The PDK used here is IHP SG13G2 with a modified .lib file: the timing, capacitance and power values were changed, while the .lef, .gds and wire RC files are unchanged. All results below are for the modified .lib, and differ from what the original PDK gives.

File: config.mk
export PLATFORM = ihp-sg13g2
export DESIGN_NAME = vga_timing_driver_flat
export DESIGN_NICKNAME = d
export VERILOG_FILES = /design/src/rtl/vga_if.sv /design/src/rtl/vga_timing_driver.sv /design/src/flat_wrapper.sv
export SDC_FILE = /design/constraint.sdc
export NUM_CORES = 1
export LEC_CHECK = 0
export CAP_MARGIN = 20
export CORE_MARGIN = 18
export CORE_UTILIZATION = 65
export DETAILED_ROUTE_END_ITERATION = 10
export DONT_BUFFER_PORTS = 1
export LIB_FILES = /design/modified/sg13g2_stdcell_typ_1p20V_25C.lib
export MAX_ROUTING_LAYER = Metal4
export PLACE_DENSITY = 0.86
export SYNTH_ARGS = -nofsm -noshare
export SYNTH_HDL_FRONTEND = slang
export SYNTH_SLANG_ARGS = --single-unit
File: constraint.sdc
create_clock -name clk -period 2.6 [get_ports clk]
set_clock_uncertainty 0.15 [all_clocks]
set_input_delay 0.39 -clock clk [delete_from_list [all_inputs] [get_ports clk]]
set_output_delay 0.39 -clock clk [all_outputs]
set_load 0.005 [all_outputs]
File: src/rtl/vga_if.sv
// Pixel-side bundle between the raster timing stage and the colour logic / DAC pins.
// The timing stage is the master: it drives coordinates and pins, and receives colour.
interface vga_if;
    logic [23:0] vga_data;
    logic [9:0]  vga_xide;
    logic [9:0]  vga_yide;
    logic        vga_hs;
    logic        vga_vs;
    logic        vga_de;
    logic [23:0] vga_rgb;
    logic        frame_start;

    modport master (
        input  vga_data,
        output vga_xide, vga_yide, vga_hs, vga_vs, vga_de, vga_rgb, frame_start
    );

    modport slave (
        output vga_data,
        input  vga_xide, vga_yide, vga_hs, vga_vs, vga_de, vga_rgb, frame_start
    );
endinterface

File: src/rtl/vga_timing_driver.sv
// Free-running raster timing with a one-stage output register; the colour returned
// for the presented coordinate lands on the pins together with its sync and enable.
module vga_timing_driver #(
    parameter int   H_ACTIVE = 800,
    parameter int   H_FP     = 56,
    parameter int   H_SYNC   = 120,
    parameter int   H_BP     = 64,
    parameter int   V_ACTIVE = 600,
    parameter int   V_FP     = 37,
    parameter int   V_SYNC   = 6,
    parameter int   V_BP     = 23,
    parameter logic SYNC_POL = 1'b1
) (
    input logic   clk,
    input logic   rst,
    vga_if.master vga
);

    localparam int H_TOTAL = H_ACTIVE + H_FP + H_SYNC + H_BP;
    localparam int V_TOTAL = V_ACTIVE + V_FP + V_SYNC + V_BP;

    localparam logic [10:0] H_ACT_END  = 11'(H_ACTIVE);
    localparam logic [10:0] H_SYNC_BEG = 11'(H_ACTIVE + H_FP);
    localparam logic [10:0] H_SYNC_END = 11'(H_ACTIVE + H_FP + H_SYNC);
    localparam logic [10:0] H_LAST     = 11'(H_TOTAL - 1);
    localparam logic [9:0]  V_ACT_END  = 10'(V_ACTIVE);
    localparam logic [9:0]  V_SYNC_BEG = 10'(V_ACTIVE + V_FP);
    localparam logic [9:0]  V_SYNC_END = 10'(V_ACTIVE + V_FP + V_SYNC);
    localparam logic [9:0]  V_LAST     = 10'(V_TOTAL - 1);

    logic [10:0] h_cnt;
    logic [9:0]  v_cnt;
    logic        rst_q;
    logic        hold;
    logic        active;
    logic        h_sync;
    logic        v_sync;

    // The raster sits at the origin for one extra clock after rst drops, so the
    // first frame_start reaches the pins two edges after release.
    assign hold = rst | rst_q;

    always_ff @(posedge clk) begin
        rst_q <= rst;
        if (hold) begin
            h_cnt <= '0;
            v_cnt <= '0;
        end else if (h_cnt == H_LAST) begin
            h_cnt <= '0;
            v_cnt <= (v_cnt == V_LAST) ? '0 : v_cnt + 10'd1;
        end else begin
            h_cnt <= h_cnt + 11'd1;
        end
    end

    always_comb begin
        active = (h_cnt < H_ACT_END) && (v_cnt < V_ACT_END);
        h_sync = (h_cnt >= H_SYNC_BEG) && (h_cnt < H_SYNC_END);
        v_sync = (v_cnt >= V_SYNC_BEG) && (v_cnt < V_SYNC_END);
    end

    assign vga.vga_xide = active ? h_cnt[9:0] : '0;
    assign vga.vga_yide = active ? v_cnt : '0;

    always_ff @(posedge clk) begin
        if (hold) begin
            vga.vga_hs      <= ~SYNC_POL;
            vga.vga_vs      <= ~SYNC_POL;
            vga.vga_de      <= 1'b0;
            vga.vga_rgb     <= '0;
            vga.frame_start <= 1'b0;
        end else begin
            vga.vga_hs      <= h_sync ? SYNC_POL : ~SYNC_POL;
            vga.vga_vs      <= v_sync ? SYNC_POL : ~SYNC_POL;
            vga.vga_de      <= active;
            vga.vga_rgb     <= active ? vga.vga_data : 24'h0;
            vga.frame_start <= (h_cnt == 11'd0) && (v_cnt == 10'd0);
        end
    end

endmodule

File: src/flat_wrapper.sv
// flat-port wrapper written by rule: the top's interface ports become plain ports
module vga_timing_driver_flat 
#(
    parameter int   H_ACTIVE = 800,
    parameter int   H_FP     = 56,
    parameter int   H_SYNC   = 120,
    parameter int   H_BP     = 64,
    parameter int   V_ACTIVE = 600,
    parameter int   V_FP     = 37,
    parameter int   V_SYNC   = 6,
    parameter int   V_BP     = 23,
    parameter logic SYNC_POL = 1'b1
)
  (clk, rst, vga_vga_data, vga_vga_xide, vga_vga_yide, vga_vga_hs, vga_vga_vs, vga_vga_de, vga_vga_rgb, vga_frame_start);
  vga_if vga_i ();
  input logic clk;
  input logic rst;
  input wire logic [$bits(vga_i.vga_data)-1:0] vga_vga_data;
  output wire logic [$bits(vga_i.vga_xide)-1:0] vga_vga_xide;
  output wire logic [$bits(vga_i.vga_yide)-1:0] vga_vga_yide;
  output wire logic [$bits(vga_i.vga_hs)-1:0] vga_vga_hs;
  output wire logic [$bits(vga_i.vga_vs)-1:0] vga_vga_vs;
  output wire logic [$bits(vga_i.vga_de)-1:0] vga_vga_de;
  output wire logic [$bits(vga_i.vga_rgb)-1:0] vga_vga_rgb;
  output wire logic [$bits(vga_i.frame_start)-1:0] vga_frame_start;
  assign vga_i.vga_data = vga_vga_data;
  assign vga_vga_xide = vga_i.vga_xide;
  assign vga_vga_yide = vga_i.vga_yide;
  assign vga_vga_hs = vga_i.vga_hs;
  assign vga_vga_vs = vga_i.vga_vs;
  assign vga_vga_de = vga_i.vga_de;
  assign vga_vga_rgb = vga_i.vga_rgb;
  assign vga_frame_start = vga_i.frame_start;
  vga_timing_driver #(.H_ACTIVE(H_ACTIVE), .H_FP(H_FP), .H_SYNC(H_SYNC), .H_BP(H_BP), .V_ACTIVE(V_ACTIVE), .V_FP(V_FP), .V_SYNC(V_SYNC), .V_BP(V_BP), .SYNC_POL(SYNC_POL)) u_core (.clk(clk), .rst(rst), .vga(vga_i));
endmodule
File: ihp-sg13g2_excerpts/config.mk
# Excerpt of ihp-sg13g2/config.mk
# A value set with ?= is a default, which the design's own settings replace.
export DONT_USE_CELLS += \
sg13g2_lgcp_1 \
sg13g2_sighold \
sg13g2_slgcp_1 \
sg13g2_dfrbp_2
export IO_PLACER_V ?= Metal2
export IO_PLACER_H ?= Metal3
export MIN_ROUTING_LAYER    ?= Metal2
export MAX_ROUTING_LAYER    ?= Metal5
File: ihp-sg13g2_excerpts/tech.lef
# Excerpt of ihp-sg13g2/lef/sg13g2_tech.lef
LAYER Metal1
  TYPE ROUTING ;
  DIRECTION HORIZONTAL ;
  PITCH 0.42 ;
  WIDTH 0.16 ;
END Metal1
LAYER Metal2
  TYPE ROUTING ;
  DIRECTION VERTICAL ;
  PITCH 0.48 ;
  WIDTH 0.20 ;
END Metal2
LAYER Metal3
  TYPE ROUTING ;
  DIRECTION HORIZONTAL ;
  PITCH 0.42 ;
  WIDTH 0.20 ;
END Metal3
LAYER Metal4
  TYPE ROUTING ;
  DIRECTION VERTICAL ;
  PITCH 0.48 ;
  WIDTH 0.20 ;
END Metal4
LAYER Metal5
  TYPE ROUTING ;
  DIRECTION HORIZONTAL ;
  PITCH 0.42 ;
  WIDTH 0.20 ;
END Metal5
# Excerpt of ihp-sg13g2/lef/sg13g2_stdcell.lef
SITE CoreSite
  CLASS CORE ;
  SIZE 0.48 BY 3.78 ;
END CoreSite
File: ihp-sg13g2_excerpts/setRC.tcl
# Excerpt of ihp-sg13g2/setRC.tcl
# Resistance in kohm and capacitance in pF, per um of wire. Final timing uses extracted values instead.
set_layer_rc -layer Metal2 -resistance 2.53519E-03 -capacitance 1.69121E-04
set_layer_rc -layer Metal3 -resistance 1.54329E-03 -capacitance 1.82832E-04
set_layer_rc -layer Metal4 -resistance 6.31424E-04 -capacitance 1.66454E-04
set_layer_rc -layer Metal5 -resistance 6.84051E-04 -capacitance 8.57431E-05
set_wire_rc -signal -resistance 2.07259E-03 -capacitance 1.73072E-04
set_wire_rc -clock -resistance 2.48603E-03 -capacitance 1.44812E-04
File: ihp-sg13g2_excerpts/modified/cells.lib
/* modified .lib: these are not the original PDK's values */
/* An excerpt, not the whole library; the values are the modified ones that the flow read. Cells:
   for some kinds of gate, the type with the most total area after synthesis (run 1). Some cells of
   the worst setup path after synthesis (run 1) are included. Some of that path's arcs have their
   delay table, with only the index points near the path's slews and loads. The other tables are
   samples, cut to their first index points. Other cells, attributes and tables are omitted. */
/* /design/modified/sg13g2_stdcell_typ_1p20V_25C.lib (modified) */
library (sg13g2_stdcell_typ_1p20V_25C) {
  delay_model : table_lookup;
  capacitive_load_unit (1,pf);
  leakage_power_unit : "1pW";
  time_unit : "1ns";
  voltage_unit : "1V";
  input_threshold_pct_fall : 50;
  input_threshold_pct_rise : 50;
  nom_voltage : 1.2;
  output_threshold_pct_fall : 50;
  output_threshold_pct_rise : 50;
  slew_lower_threshold_pct_fall : 20;
  slew_lower_threshold_pct_rise : 20;
  slew_upper_threshold_pct_fall : 80;
  slew_upper_threshold_pct_rise : 80;
  power_lut_template (POWER_7x7ds1) {
    variable_1 : input_transition_time;
    variable_2 : total_output_net_capacitance;
  }
  lu_table_template (TIMING_DELAY_7x7ds1) {
    variable_1 : input_net_transition;
    variable_2 : total_output_net_capacitance;
  }
  power_lut_template (passive_POWER_7x1ds1) {
    variable_1 : input_transition_time;
  }
  cell (sg13g2_a21oi_1) {
    area : 9.072;
    pin (Y) {
      direction : "output";
      function : "!((A1*A2)+B1)";
      timing () {
        related_pin : "A2";
        timing_sense : negative_unate;
        timing_type : combinational;
        cell_rise (TIMING_DELAY_7x7ds1) {
          index_1 ("0.0966, 0.174");
          index_2 ("0.001, 0.0234");
          values ( \
            "0.0922682, 0.243797", \
            "0.111151, 0.274698" \
          );
        }
      }
    }
    pin (A1) {
      direction : "input";
      capacitance : 0.0037674;
    }
    pin (A2) {
      direction : "input";
      capacitance : 0.00381186;
    }
    pin (B1) {
      direction : "input";
      capacitance : 0.00359786;
    }
  }
  cell (sg13g2_a221oi_1) {
    area : 14.5152;
    cell_leakage_power : 85.2422;
    pin (Y) {
      direction : "output";
      function : "!((A1*A2)+(B1*B2)+C1)";
    }
    pin (A1) {
      direction : "input";
      capacitance : 0.00370819;
    }
    pin (A2) {
      direction : "input";
      capacitance : 0.00375309;
    }
    pin (B1) {
      direction : "input";
      capacitance : 0.00365566;
    }
    pin (B2) {
      direction : "input";
      capacitance : 0.00377574;
    }
    pin (C1) {
      direction : "input";
      capacitance : 0.00356988;
    }
  }
  cell (sg13g2_and2_1) {
    area : 9.072;
    cell_leakage_power : 70.1811;
    pin (X) {
      direction : "output";
      function : "(A*B)";
      timing () {
        related_pin : "B";
        timing_sense : positive_unate;
        timing_type : combinational;
        cell_rise (TIMING_DELAY_7x7ds1) {
          index_1 ("0.0186, 0.0966");
          index_2 ("0.001, 0.0234");
          values ( \
            "0.0963756, 0.190002", \
            "0.138424, 0.233123" \
          );
        }
      }
      internal_power () {
        related_pin : "B";
        rise_power (POWER_7x7ds1) {
          index_1 ("0.0186, 0.0966");
          index_2 ("0.001, 0.0234, 0.039");
          values ( \
            "0.0131114, 0.0137867, 0.0137906", \
            "0.0126977, 0.0133022, 0.0134639" \
          );
        }
      }
    }
    pin (A) {
      direction : "input";
      capacitance : 0.00333075;
    }
    pin (B) {
      direction : "input";
      capacitance : 0.00332232;
    }
  }
  cell (sg13g2_buf_2) {
    area : 9.072;
    cell_leakage_power : 130.712;
    pin (X) {
      direction : "output";
      function : "A";
      timing () {
        related_pin : "A";
        timing_sense : positive_unate;
        timing_type : combinational;
        cell_rise (TIMING_DELAY_7x7ds1) {
          index_1 ("0.0186, 0.0966, 0.174");
          index_2 ("0.001, 0.0468, 0.078");
          values ( \
            "0.0650392, 0.146394, 0.197162", \
            "0.10847, 0.191079, 0.24179", \
            "0.13657, 0.220898, 0.271687" \
          );
        }
      }
    }
    pin (A) {
      direction : "input";
      capacitance : 0.00350981;
    }
  }
  cell (sg13g2_dfrbpq_1) {
    area : 48.9888;
    cell_leakage_power : 193.996;
    pin (Q) {
      direction : "output";
      function : "IQ";
      timing () {
        related_pin : "CLK";
        timing_sense : non_unate;
        timing_type : rising_edge;
        cell_fall (TIMING_DELAY_7x7ds1) {
          index_1 ("0.0186, 0.0966, 0.174");
          index_2 ("0.0234, 0.039");
          values ( \
            "0.276036, 0.321725", \
            "0.325846, 0.371716", \
            "0.359181, 0.405001" \
          );
        }
      }
    }
    pin (CLK) {
      direction : "input";
      capacitance : 0.00265889;
      internal_power () {
        rise_power (passive_POWER_7x1ds1) {
          index_1 ("0.0186, 0.0966, 0.174");
          values ( \
            "0.0212099, 0.0204682, 0.0205188" \
          );
        }
      }
    }
    pin (D) {
      direction : "input";
      capacitance : 0.00136284;
    }
    pin (RESET_B) {
      direction : "input";
      capacitance : 0.00488319;
    }
    ff (IQ,IQN) {
      clear : "RESET_B'";
      clocked_on : "CLK";
      next_state : "D";
    }
  }
  cell (sg13g2_inv_1) {
    area : 5.4432;
    cell_leakage_power : 30.8716;
    pin (Y) {
      direction : "output";
      function : "!(A)";
      timing () {
        related_pin : "A";
        timing_sense : negative_unate;
        timing_type : combinational;
        cell_rise (TIMING_DELAY_7x7ds1) {
          index_1 ("0.0186, 0.0966, 0.174");
          index_2 ("0.001, 0.0234");
          values ( \
            "0.0238551, 0.0984804", \
            "0.0462067, 0.14776", \
            "0.0573728, 0.186795" \
          );
        }
      }
    }
    pin (A) {
      direction : "input";
      capacitance : 0.00395708;
    }
  }
  cell (sg13g2_nand2_1) {
    area : 7.2576;
    cell_leakage_power : 55.247;
    pin (Y) {
      direction : "output";
      function : "!(A*B)";
      timing () {
        related_pin : "A";
        timing_sense : negative_unate;
        timing_type : combinational;
        cell_rise (TIMING_DELAY_7x7ds1) {
          index_1 ("0.0186, 0.0966, 0.174");
          index_2 ("0.001, 0.0234, 0.039");
          values ( \
            "0.0233995, 0.0894661, 0.133999", \
            "0.0450168, 0.133398, 0.17952", \
            "0.0558047, 0.168207, 0.219837" \
          );
        }
      }
    }
    pin (A) {
      direction : "input";
      capacitance : 0.00360741;
    }
    pin (B) {
      direction : "input";
      capacitance : 0.00372265;
    }
  }
  cell (sg13g2_nor2_1) {
    area : 7.2576;
    cell_leakage_power : 40.6325;
    pin (Y) {
      direction : "output";
      function : "!(A+B)";
      timing () {
        related_pin : "A";
        timing_sense : negative_unate;
        timing_type : combinational;
        cell_rise (TIMING_DELAY_7x7ds1) {
          index_1 ("0.0186, 0.0966");
          index_2 ("0.001, 0.0234, 0.039");
          values ( \
            "0.0381726, 0.157354, 0.239053", \
            "0.0597056, 0.185676, 0.26765" \
          );
        }
      }
    }
    pin (A) {
      direction : "input";
      capacitance : 0.00425695;
    }
    pin (B) {
      direction : "input";
      capacitance : 0.00408668;
    }
  }
  cell (sg13g2_o21ai_1) {
    area : 9.072;
    cell_leakage_power : 59.5208;
    pin (Y) {
      direction : "output";
      function : "!((A1+A2)*B1)";
      timing () {
        related_pin : "A2";
        timing_sense : negative_unate;
        timing_type : combinational;
        cell_fall (TIMING_DELAY_7x7ds1) {
          index_1 ("0.0186, 0.0966");
          index_2 ("0.001, 0.0234");
          values ( \
            "0.0519056, 0.176448", \
            "0.0825866, 0.222738" \
          );
        }
      }
      internal_power () {
        related_pin : "B1";
        rise_power (POWER_7x7ds1) {
          index_1 ("0.0186, 0.0966");
          index_2 ("0.001, 0.0234");
          values ( \
            "0.00177792, 0.00231708", \
            "0.00161691, 0.00206929" \
          );
        }
      }
    }
    pin (A1) {
      direction : "input";
      capacitance : 0.00350641;
    }
    pin (A2) {
      direction : "input";
      capacitance : 0.00347422;
    }
    pin (B1) {
      direction : "input";
      capacitance : 0.00333802;
    }
  }
  cell (sg13g2_or3_1) {
    area : 12.7008;
    cell_leakage_power : 49.9884;
    pin (X) {
      direction : "output";
      function : "(A+B+C)";
      timing () {
        related_pin : "A";
        timing_sense : positive_unate;
        timing_type : combinational;
        cell_rise (TIMING_DELAY_7x7ds1) {
          index_1 ("0.0186, 0.0966, 0.174");
          index_2 ("0.001, 0.0234, 0.039");
          values ( \
            "0.0664931, 0.136163, 0.181184", \
            "0.108605, 0.178681, 0.223661", \
            "0.137236, 0.208437, 0.253378" \
          );
        }
      }
    }
    pin (A) {
      direction : "input";
      capacitance : 0.00316496;
    }
    pin (B) {
      direction : "input";
      capacitance : 0.00308371;
    }
    pin (C) {
      direction : "input";
      capacitance : 0.00293176;
    }
  }
  cell (sg13g2_tiehi) {
    area : 7.2576;
    cell_leakage_power : 34.8397;
    pin (L_HI) {
      direction : "output";
      function : "1";
    }
  }
  cell (sg13g2_xor2_1) {
    area : 14.5152;
    cell_leakage_power : 96.1048;
    pin (X) {
      direction : "output";
      function : "(A^B)";
      timing () {
        related_pin : "A";
        timing_sense : non_unate;
        timing_type : combinational;
        cell_rise (TIMING_DELAY_7x7ds1) {
          index_1 ("0.0186, 0.0966");
          index_2 ("0.001, 0.0234, 0.039");
          values ( \
            "0.0922001, 0.299347, 0.441222", \
            "0.137123, 0.351314, 0.49365" \
          );
        }
      }
    }
    pin (A) {
      direction : "input";
      capacitance : 0.00620489;
    }
    pin (B) {
      direction : "input";
      capacitance : 0.00554646;
    }
  }
}
The following results are with the modified .lib, not the original.
## The excerpt's cells in the synthesized netlist (run 1)

Cells by type:

| cell | count | total area (um^2) |
|---|---|---|
| dfrbpq_1 | 50 | 2449.4 |
| and2_1 | 45 | 408.2 |
| o21ai_1 | 12 | 108.9 |
| a221oi_1 | 7 | 101.6 |
| nor2_1 | 14 | 101.6 |
| or3_1 | 8 | 101.6 |
| nand2_1 | 12 | 87.1 |
| xor2_1 | 6 | 87.1 |
| a21oi_1 | 9 | 81.6 |
| buf_2 | 6 | 54.4 |
| inv_1 | 5 | 27.2 |
| tiehi | 1 | 7.3 |
| other types (18) | 44 | 497.1 |
| all cells | 219 | 4113.2 |

## Cell delays on the worst setup path before layout (run 1)

No wires, ideal clock.

| launch | value |
|---|---|
| kind | register to output |
| clock arrival at the launching flip-flop | 0.0000 ns |

Arc by arc:

| cell | arc | transitions | input slew (ns) | fanout | output load (pF) | cell delay (ns) |
|---|---|---|---|---|---|---|
| dfrbpq_1 | CLK to Q | rise to fall | 0.0000 | 8 | 0.0274 | 0.2759 |
| a21oi_1 | A2 to Y | fall to rise | 0.1196 | 1 | 0.0037 | 0.1164 |
| o21ai_1 | A2 to Y | rise to fall | 0.0821 | 3 | 0.0111 | 0.1390 |
| a221oi_1 | A2 to Y | fall to rise | 0.1129 | 1 | 0.0036 | 0.1957 |
| buf_2 | A to X | rise to rise | 0.1292 | 10 | 0.0341 | 0.1805 |
| buf_2 | A to X | rise to rise | 0.0945 | 10 | 0.0339 | 0.1667 |
| and2_1 | B to X | rise to rise | 0.0932 | 1 | 0.0050 | 0.1535 |

| end of the path | value |
|---|---|
| arrival | 1.2276 ns |
| data required time | 2.0600 ns |
| path slack | 0.8324 ns |

The following results are with the modified .lib, not the original.
==> impl_metrics.py, run 1 <==
metrics = {
    "status": {
        "status": "finished, final reports clean",
    },
    "die": {
        "initial_utilization": 0.687,
        "die-width_um": 116,
        "num_tap_cells": 0,
        "rows": 20,
        "design.core.area_um2": 5990,
        "io_pins": 74,
        "dieArea_um2": 13400,
        "die_h_um": 116,
    },
    "global_route": {
        "antenna_found_initial": 0,
        "grt_pass1_vias": 1611,
        "grt_remaining_overflow": 0,
        "track_usage": 0.107,
        "grt_pass1_wl_um": 11300,
        "grt_max_degree": 9,
    },
    "synthesis": {
        "yosys_register_bits": 50,
        "yosys.area.top_type": "dfrbpq_1",
        "yosysWarnings": 1,
        "netlist_area_um2": 4110,
        "synth.most_common_cell": "dfrbpq_1",
        "synthCells": 219,
        "synth_area_leaders": "dfrbpq_1 60%, and2_1 9.9%, o21ai_1 2.6%",
        "yosysUniqueCellTypes": 30,
        "yosysSeqAreaShare": 0.596,
        "synth-main-ff-cell": "dfrbpq_1",
        "netlist.area_leader.share": 0.596,
        "postSynthAreaPerCell_um2": 18.8,
        "ys_top_cells_by_count": "50 x dfrbpq_1, 45 x and2_1, 14 x nor2_1",
    },
    "clock_tree": {
        "clock-sinks": 50,
        "ctsLongestPathBuffers": 2,
        "postCtsSetupBuffers": 0,
        "htreeDepth": 3,
        "clk_pin_slew_ps": 60,
        "clkLatencyLatePin_ps": 280,
        "cts-root-buf": "buf_4",
        "numCtsBuffers": 9,
        "ctsResizeCount": 0,
        "cts_tree": "done",
    },
    "finish": {
        "area.growth.synth_to_final_pct": 13.2,
        "final_cells": 287,
        "final_nets": 309,
        "n_antenna_cell": 0,
        "multi_input_area_um2": 1540,
        "fillers": 256,
        "seqCellArea_um2": 2450,
        "drive_above_1_share": 0.0418,
    },
    "setup_path": {
        "cp_max_fo": 8,
        "r2r-start": "u_core.h_cnt[0]",
        "r2r-end": "u_core.v_cnt[9]",
        "startpoint_type": "flip-flop",
        "cp.arrival_ps": 1720,
        "ff2ff_path_depth": 5,
        "endpoint_kind": "output port",
        "criticalPathCategory": "reg -> out",
        "required_ps": 2060,
        "r2r_setup_slack_ps": 520,
    },
    "routing": {
        "ant_nets": 0,
        "drc": 0,
        "vias": 1606,
        "metal4_wirelength_um": 102,
        "dr.pass1.iters": 4,
        "wl_metal3_um": 2970,
        "routedWlPerCell_um": 25.2,
        "via_per_inst": 5.60,
        "finalWirelength_um": 7240,
        "first_iter_violations": 107,
        "wl_metal2_um": 4170,
    },
    "timing": {
        "drv_slew": 0,
        "slew_headroom": 0.810,
        "layout_worst_path_cycle_share": 0.871,
        "period_needed_ps": 2260,
        "finalSetupTns_ps": 0,
        "setup_viol": 0,
        "worstMarginPinSlew_ps": 475,
        "rsz0062_at_grt": "no",
        "holdWs_ps": 62.8,
        "drv_fanout": 0,
        "layout_setup_ws_ps": 337,
        "finalHoldViolCount": 0,
        "fmax_mhz": 442,
    },
    "placement": {
        "globalplace.congestion": 0.646,
        "pre_cts_ws_ps": 598,
        "portBuffers": 0,
        "numPlacedInstances": 271,
        "dp_hpwl_um": 5600,
    },
    "hold_path": {
        "worstHoldEndpoint": "u_core.vga.vga_rgb[23]",
        "hold_class": "in -> reg",
        "min_from": "vga_vga_data[23]",
        "worstHoldPathCells": 1,
    },
    "power": {
        "power_mw": 2.50,
        "powerDensity_nw_per_um2": 537,
        "ir_drop_uv": 3280,
        "p_leak_nw": 56.3,
    },
    "job": {
        "maxCapViolCount": 0,
    },
}
[per-stage QoR]
step / instance area (um2) / util
3_3_place_gp: 4470 / 0.746
6_report: 4660 / 0.778
5_1_grt: 4660 / 0.778
3_5_place_dp: 4470 / 0.746
2_1_floorplan: 4470 / -
4_1_cts: 4660 / 0.778
[layer usage]
metal / track usage / vias up / share of wire
Metal5: - / - / 0
Metal4: 0 / 0 / 0.014
Metal3: 0.111 / 30 / 0.41
Metal2: 0.207 / 702 / 0.58
Metal1: - / 874 / -
[state kept, by name (all words and copies together), names as in the netlist]
name and count:
u_core.vga.vga_rgb 24, u_core.h_cnt 11, u_core.v_cnt 10, u_core.rst_q 1, u_core.vga.frame_start 1, u_core.vga.vga_de 1, u_core.vga.vga_hs 1, u_core.vga.vga_vs 1
[layout make-up]
cell class	instances	share of cell area
sequential	50	0.526
timing repair buffer	13	0.0222
clock buffer	15	0.0374
multi-input combinational	154	0.330
inverter	5	0.00585
tie	50	0.0779
[worst max path at each step]
stage,endpoint,slack (ps),cells past startpoint,startpoint
floorplan,vga_vga_xide[0],830,6,u_core.v_cnt[4]
global placement,u_core.v_cnt[9],670,5,u_core.h_cnt[0]
detailed placement,u_core.v_cnt[9],600,5,u_core.h_cnt[0]
CTS,vga_vga_xide[3],330,5,u_core.v_cnt[4]
global route,vga_vga_xide[3],160,5,u_core.v_cnt[4]
finish,vga_vga_yide[7],340,5,u_core.v_cnt[4]
[cell usage in the layout, fill, tap and decap left out, drive strengths merged]
cell type / n
a221oi: 7
and2: 45
dlygate4sd3: 1
a21o: 1
or3: 8
and4: 4
o21ai: 12
buf: 27
and3: 1
inv: 5
a21oi: 9
nor3: 5
tiehi: 50
nand4: 7
nor2b: 2
nor4: 2
nor2: 15
or2: 3
dfrbpq: 50
nand2b: 3
xor2: 6
nand3: 6
nand2: 12
a22oi: 1
xnor2: 3
nand3b: 2
[worst max-delay path, cell delays in order, from the launching register on]
cell	delay, ps
dfrbpq_1	340
a21oi_1	140
o21ai_1	180
a221oi_1	300
buf_1	270
and2_1	210
[cells by family (layout without fill, tap and decap cells)]
family,after synthesis,count (layout),synth area share
AOI/OAI and AO/OA,30,30,0.0767
xor gates and xnor gates,9,9,0.0318
buffers and inverters,14,33,0.0287
DFF,50,50,0.596
other,1,50,0.00176
and+or+nand+nor,115,115,0.266
[report_power, final]
part           switching, mW  internal [mW]
combinational         0.0199         0.0157
clock                  0.163          0.272
sequential           0.00688           2.02
[repair_timing]
action / CTS / global route
endpoints found under the setup margin: 0 / 0
hold endpoints to repair: 1 / 0
hold buffers: 1 / 0
Note: power is estimated with default switching activity, not from simulation.
==> inputs of run 2 (changes only) <==
- clock period: 2.6 -> 2.8 ns (I/O delays scaled with it)
The following results are with the modified .lib, not the original.
==> impl_metrics.py, run 2 (synthesis results as in run 1) <==
metrics = {
    "timing": {
        "period_needed_ps": 2500,
        "rsz0062_at_grt": "no",
        "finalSetupTns_ps": 0,
        "worstMarginPinSlew_ps": 504,
        "layout_worst_path_cycle_share": 0.891,
        "drv_slew": 0,
        "fmax_mhz": 401,
        "drv_fanout": 0,
        "setup_viol": 0,
        "finalHoldViolCount": 0,
        "holdWs_ps": 89.0,
        "layout_setup_ws_ps": 304,
        "slew_headroom": 0.799,
    },
    "die": {
        "initial_utilization": 0.687,
        "num_tap_cells": 0,
        "io_pins": 74,
        "die_h_um": 116,
        "design.core.area_um2": 5990,
        "rows": 20,
        "dieArea_um2": 13400,
        "die-width_um": 116,
    },
    "job": {
        "maxCapViolCount": 0,
    },
    "global_route": {
        "grt_pass1_wl_um": 11300,
        "grt_max_degree": 9,
        "track_usage": 0.106,
        "antenna_found_initial": 0,
        "grt_pass1_vias": 1638,
        "grt_remaining_overflow": 0,
    },
    "power": {
        "power_mw": 2.32,
        "powerDensity_nw_per_um2": 499,
        "p_leak_nw": 58.4,
        "ir_drop_uv": 4040,
    },
    "finish": {
        "top_register": "u_core.vga.vga_rgb",
        "top_regs": "u_core.vga.vga_rgb x24, u_core.h_cnt x11, u_core.v_cnt x10",
        "layout_common_cells": "50 x dfrbpq_1, 50 x tiehi, 45 x and2_1, 17 x buf_1, 14 x nor2_1",
        "area.growth.synth_to_final_pct": 13.0,
        "final_nets": 308,
        "largest_reg_flops": 24,
        "n_antenna_cell": 0,
        "final_cells": 286,
        "drive_above_1_share": 0.0420,
        "design_area_um2": 4650,
        "final_util": 0.776,
    },
    "setup_path": {
        "endpoint_kind": "output port",
        "slowest_stage": "a221oi_1",
        "worst-path-buf-inv": 1,
        "cp_top_family": "compound AO/OA/AOI/OAI gates",
        "cp_cell_sequence": "a21oi_1 -> o21ai_1 -> a221oi_1 -> buf_1 -> and2_1",
        "required_ps": 2230,
        "criticalPathCategory": "reg -> out",
        "startpoint_type": "flip-flop",
        "max_stage_delay_ps": 460,
        "cp.arrival_ps": 1930,
        "cp_max_fo": 8,
        "r2r_setup_slack_ps": 640,
    },
    "placement": {
        "numPlacedInstances": 270,
        "portBuffers": 0,
        "globalplace.congestion": 0.633,
        "pre_cts_ws_ps": 620,
        "dp_hpwl_um": 5610,
        "dpl_cell_area_um2": 4460,
    },
    "clock_tree": {
        "ctsResizeCount": 0,
        "cts-root-buf": "buf_4",
        "clk_pin_slew_ps": 60,
        "htreeDepth": 3,
        "clkLatencyLatePin_ps": 280,
        "clock-sinks": 50,
        "numCtsBuffers": 9,
        "cts_tree": "done",
        "ctsLongestPathBuffers": 2,
    },
    "routing": {
        "metal4_wirelength_um": 249,
        "wl_metal2_um": 3930,
        "ant_nets": 0,
        "wl_metal3_um": 3070,
        "via_per_inst": 5.72,
        "routedWlPerCell_um": 25.3,
        "drc": 0,
        "finalWirelength_um": 7250,
        "dr.pass1.iters": 4,
        "vias": 1635,
        "first_iter_violations": 114,
    },
    "hold_path": {
        "hold_class": "in -> reg",
    },
    "status": {
        "status": "finished, final reports clean",
    },
}
run 2: worst paths after layout:
path,start,to,cells after the start
worst min register to register,u_core.h_cnt[4],u_core.vga.frame_start,3
worst min-delay path,vga_vga_data[1],u_core.vga.vga_rgb[1],1
worst max register to register,u_core.h_cnt[0],u_core.v_cnt[9],5
worst max-delay path,u_core.v_cnt[4],vga_vga_xide[8],5
run 2: worst register-to-register path, stage by stage, from the launching register on:
cell and delay (ps):
dfrbpq_1 370, and4_1 440, nand4_1 480, buf_1 240, o21ai_1 170, a221oi_1 120
run 2: layer usage:
metal   share of wire  track usage
Metal5              0            -
Metal4          0.034            0
Metal3           0.42        0.112
Metal2           0.54        0.206
run 2: what timing repair did:
item | in CTS | in global routing
hold buffers | 0 | 1
hold endpoints to repair | 0 | 1
setup buffers | 0 | 0
run 2: power by group:
group	internal (mW)	switching (mW)	total, mW
registers	1.88	0.00679	1.89
clock network	0.252	0.151	0.404
logic	0.0146	0.0178	0.0324
total	2.15	0.176	2.32
run 2: layout make-up:
| class | instances | area, um2 |
|---|---|---|
| multi-input combinational | 154 | 1540 |
| tie | 50 | 363 |
| sequential | 50 | 2450 |
| fill | 238 | 1340 |
| clock buffer | 15 | 174 |
| timing repair buffer | 12 | 96.2 |
| inverter | 5 | 27.2 |
==> inputs of run 3 (changes only) <==
- ABC_AREA: unset -> 1
The following results are with the modified .lib, not the original.
==> impl_metrics.py, run 3 <==
metrics = {
    "global_route": {
        "grt_remaining_overflow": 0,
        "antenna_found_initial": 0,
        "track_usage": 0.106,
        "grt_max_degree": 9,
        "grt_pass1_wl_um": 11000,
        "grt_pass1_vias": 1670,
    },
    "timing": {
        "drv_fanout": 0,
        "fmax_mhz": 449,
        "rsz0062_at_grt": "no",
        "finalSetupTns_ps": 0,
        "worstMarginPinSlew_ps": 371,
        "drv_slew": 0,
        "finalHoldViolCount": 0,
        "period_needed_ps": 2230,
        "slew_headroom": 0.852,
        "layout_worst_path_cycle_share": 0.795,
        "setup_viol": 0,
    },
    "die": {
        "design.core.area_um2": 5990,
        "initial_utilization": 0.686,
        "rows": 20,
        "dieArea_um2": 13300,
        "die-width_um": 116,
        "die_h_um": 116,
        "num_tap_cells": 0,
        "io_pins": 74,
    },
    "setup_path": {
        "startpoint_type": "flip-flop",
        "required_ps": 2230,
        "criticalPathCategory": "reg -> out",
        "cp_top_family": "simple AND/OR/NAND/NOR gates",
        "r2r-end": "u_core.vga.vga_rgb[17]",
        "cp_cell_sequence": "inv_2 -> nor2_1 -> nand2_1 -> nand2_1 -> a21oi_2 -> nand2_2 -> buf_1 -> nor2b_1",
        "r2r-start": "u_core.v_cnt[4]",
        "max_stage_delay_ps": 360,
        "slowest_stage": "dfrbpq_1",
        "cp_max_fo": 8,
        "crit_top_cell": "nand2_1",
        "endpoint_kind": "output port",
        "ff2ff_path_depth": 8,
        "cp.arrival_ps": 1660,
        "worst-path-buf-inv": 2,
        "r2r_setup_slack_ps": 980,
    },
    "clock_tree": {
        "ctsLongestPathBuffers": 2,
        "numCtsBuffers": 9,
        "clock-sinks": 50,
        "cts-root-buf": "buf_4",
        "clk_pin_slew_ps": 60,
        "clkLatencyLatePin_ps": 290,
        "htreeDepth": 3,
        "ctsResizeCount": 0,
        "cts_tree": "done",
    },
    "finish": {
        "largest_reg_flops": 24,
        "n_antenna_cell": 0,
        "final_common_cell": "nor2_1",
        "top_regs": "u_core.vga.vga_rgb x24, u_core.h_cnt x11, u_core.v_cnt x10",
        "multi_input_area_um2": 1420,
        "fillers": 257,
        "drive_above_1_share": 0.0728,
        "top_register": "u_core.vga.vga_rgb",
        "layout_common_cells": "56 x nor2_1, 50 x dfrbpq_1, 50 x tiehi, 36 x nor2b_1",
        "seqCellArea_um2": 2450,
        "area.growth.synth_to_final_pct": 12.7,
        "final_nets": 338,
        "final_cells": 316,
        "final_util": 0.773,
    },
    "synthesis": {
        "synth.most_common_cell": "nor2_1",
        "synth-main-ff-cell": "dfrbpq_1",
        "yosysWarnings": 1,
        "postSynthAreaPerCell_um2": 16.6,
        "ys_top_cells_by_count": "56 x nor2_1, 50 x dfrbpq_1, 36 x nor2b_1",
        "yosysUniqueCellTypes": 22,
        "netlist_area_um2": 4110,
        "synth_area_leaders": "dfrbpq_1 60%, nor2_1 9.9%, nor2b_1 7.9%",
        "netlist.area_leader.share": 0.596,
        "yosysSeqAreaShare": 0.596,
        "yosys_register_bits": 50,
        "synthCells": 248,
        "yosys.area.top_type": "dfrbpq_1",
    },
    "power": {
        "switchingPower_mw": 0.181,
        "p_leak_nw": 58.1,
        "p_int_mw": 2.15,
        "p_seq_frac": 0.809,
        "swShare": 0.0776,
        "powerDensity_nw_per_um2": 503,
        "power.clock.fraction": 0.174,
        "ir_drop_uv": 4530,
        "p_comb_frac": 0.017,
    },
    "job": {
        "maxCapViolCount": 0,
    },
    "placement": {
        "dp_hpwl_um": 5840,
        "globalplace.congestion": 0.632,
        "numPlacedInstances": 300,
        "portBuffers": 0,
    },
    "status": {
        "status": "finished, final reports clean",
    },
    "hold_path": {
        "min_from": "vga_vga_data[23]",
        "worstHoldPathCells": 1,
        "worstHoldEndpoint": "u_core.vga.vga_rgb[23]",
        "hold_class": "in -> reg",
    },
    "routing": {
        "first_iter_violations": 138,
        "routedWlPerCell_um": 22.5,
        "drc": 0,
        "ant_nets": 0,
        "dr.pass1.iters": 4,
        "via_per_inst": 5.18,
        "finalWirelength_um": 7120,
        "vias": 1636,
    },
}
run 3: cell count changes after synthesis, sizes merged, moves of 4 or more:
| cell | change |
|---|---|
| a221oi | -7 |
| and2 | -45 |
| and4 | -4 |
| buf | -5 |
| inv | +22 |
| nand2 | +7 |
| nand3 | +4 |
| nor2 | +45 |
| nor2b | +34 |
| nor3 | +18 |
| o21ai | -10 |
| or3 | -8 |
| xor2 | -6 |
run 3: power groups by stage:
stage	registers (mW)	clock network [mW]	logic [mW]
5_1_grt	1.88	0.438	0.0444
6_report	1.89	0.406	0.0400
3_3_place_gp	1.91	0	0.0364
3_5_place_dp	1.91	0	0.0372
2_1_floorplan	1.91	0	0.0377
4_1_cts	1.88	0.412	0.0388
run 3: cell families (layout without fill, tap and decap cells):
kind of cell / Yosys count / in the layout / share of synthesized area
AO/OA/AOI/OAI: 9 / 9 / 0.0212
XOR/XNOR: 1 / 1 / 0.00353
buffers and inverters: 31 / 50 / 0.0574
flip-flops: 50 / 50 / 0.596
other: 1 / 50 / 0.00177
AND/OR/NAND/NOR: 156 / 156 / 0.320
run 3: final cells by class:
class	instances	share of cell area
Tie cell	50	0.0784
Timing Repair Buffer	8	0.0145
Multi-Input combinational cell	166	0.306
Inverter	27	0.0345
Clock buffer	15	0.0376
Sequential cell	50	0.529
run 3: how the worst max path moves through the flow:
stage	startpoint	to	slack (ps)	depth (start not counted)
finish	u_core.v_cnt[4]	vga_vga_xide[2]	570	8
global route	u_core.v_cnt[4]	vga_vga_xide[2]	420	8
CTS	u_core.v_cnt[4]	vga_vga_xide[2]	590	8
detailed placement	u_core.v_cnt[4]	vga_vga_xide[2]	920	8
global placement	u_core.v_cnt[4]	vga_vga_yide[7]	1000	8
floorplan	u_core.v_cnt[4]	vga_vga_xide[3]	1130	8
run 3: stage by stage:
step / setup WS, ps / cell area [um2] / total power, mW / hold WS, ps
2_1_floorplan: 1130 / 4470 / 1.95 / 210
3_3_place_gp: 1000 / 4440 / 1.95 / 221
3_5_place_dp: 918 / 4440 / 1.95 / 224
4_1_cts: 587 / 4630 / 2.34 / 56.2
5_1_grt: 421 / 4630 / 2.37 / 32.5
6_report: 573 / 4630 / 2.33 / 62.9
run 3: per-layer routing:
layer,up-vias,global-route usage,part of all wire,wire length (um)
Metal2,701,0.211,0.58,4110
Metal1,902,-,-,-
Metal3,33,0.106,0.40,2860
Metal5,-,-,0,0
Metal4,0,0,0.022,154
run 3: repair_timing:
item,CTS,global route
hold endpoints to repair,1,0
setup buffers,0,0
hold buffers,1,0
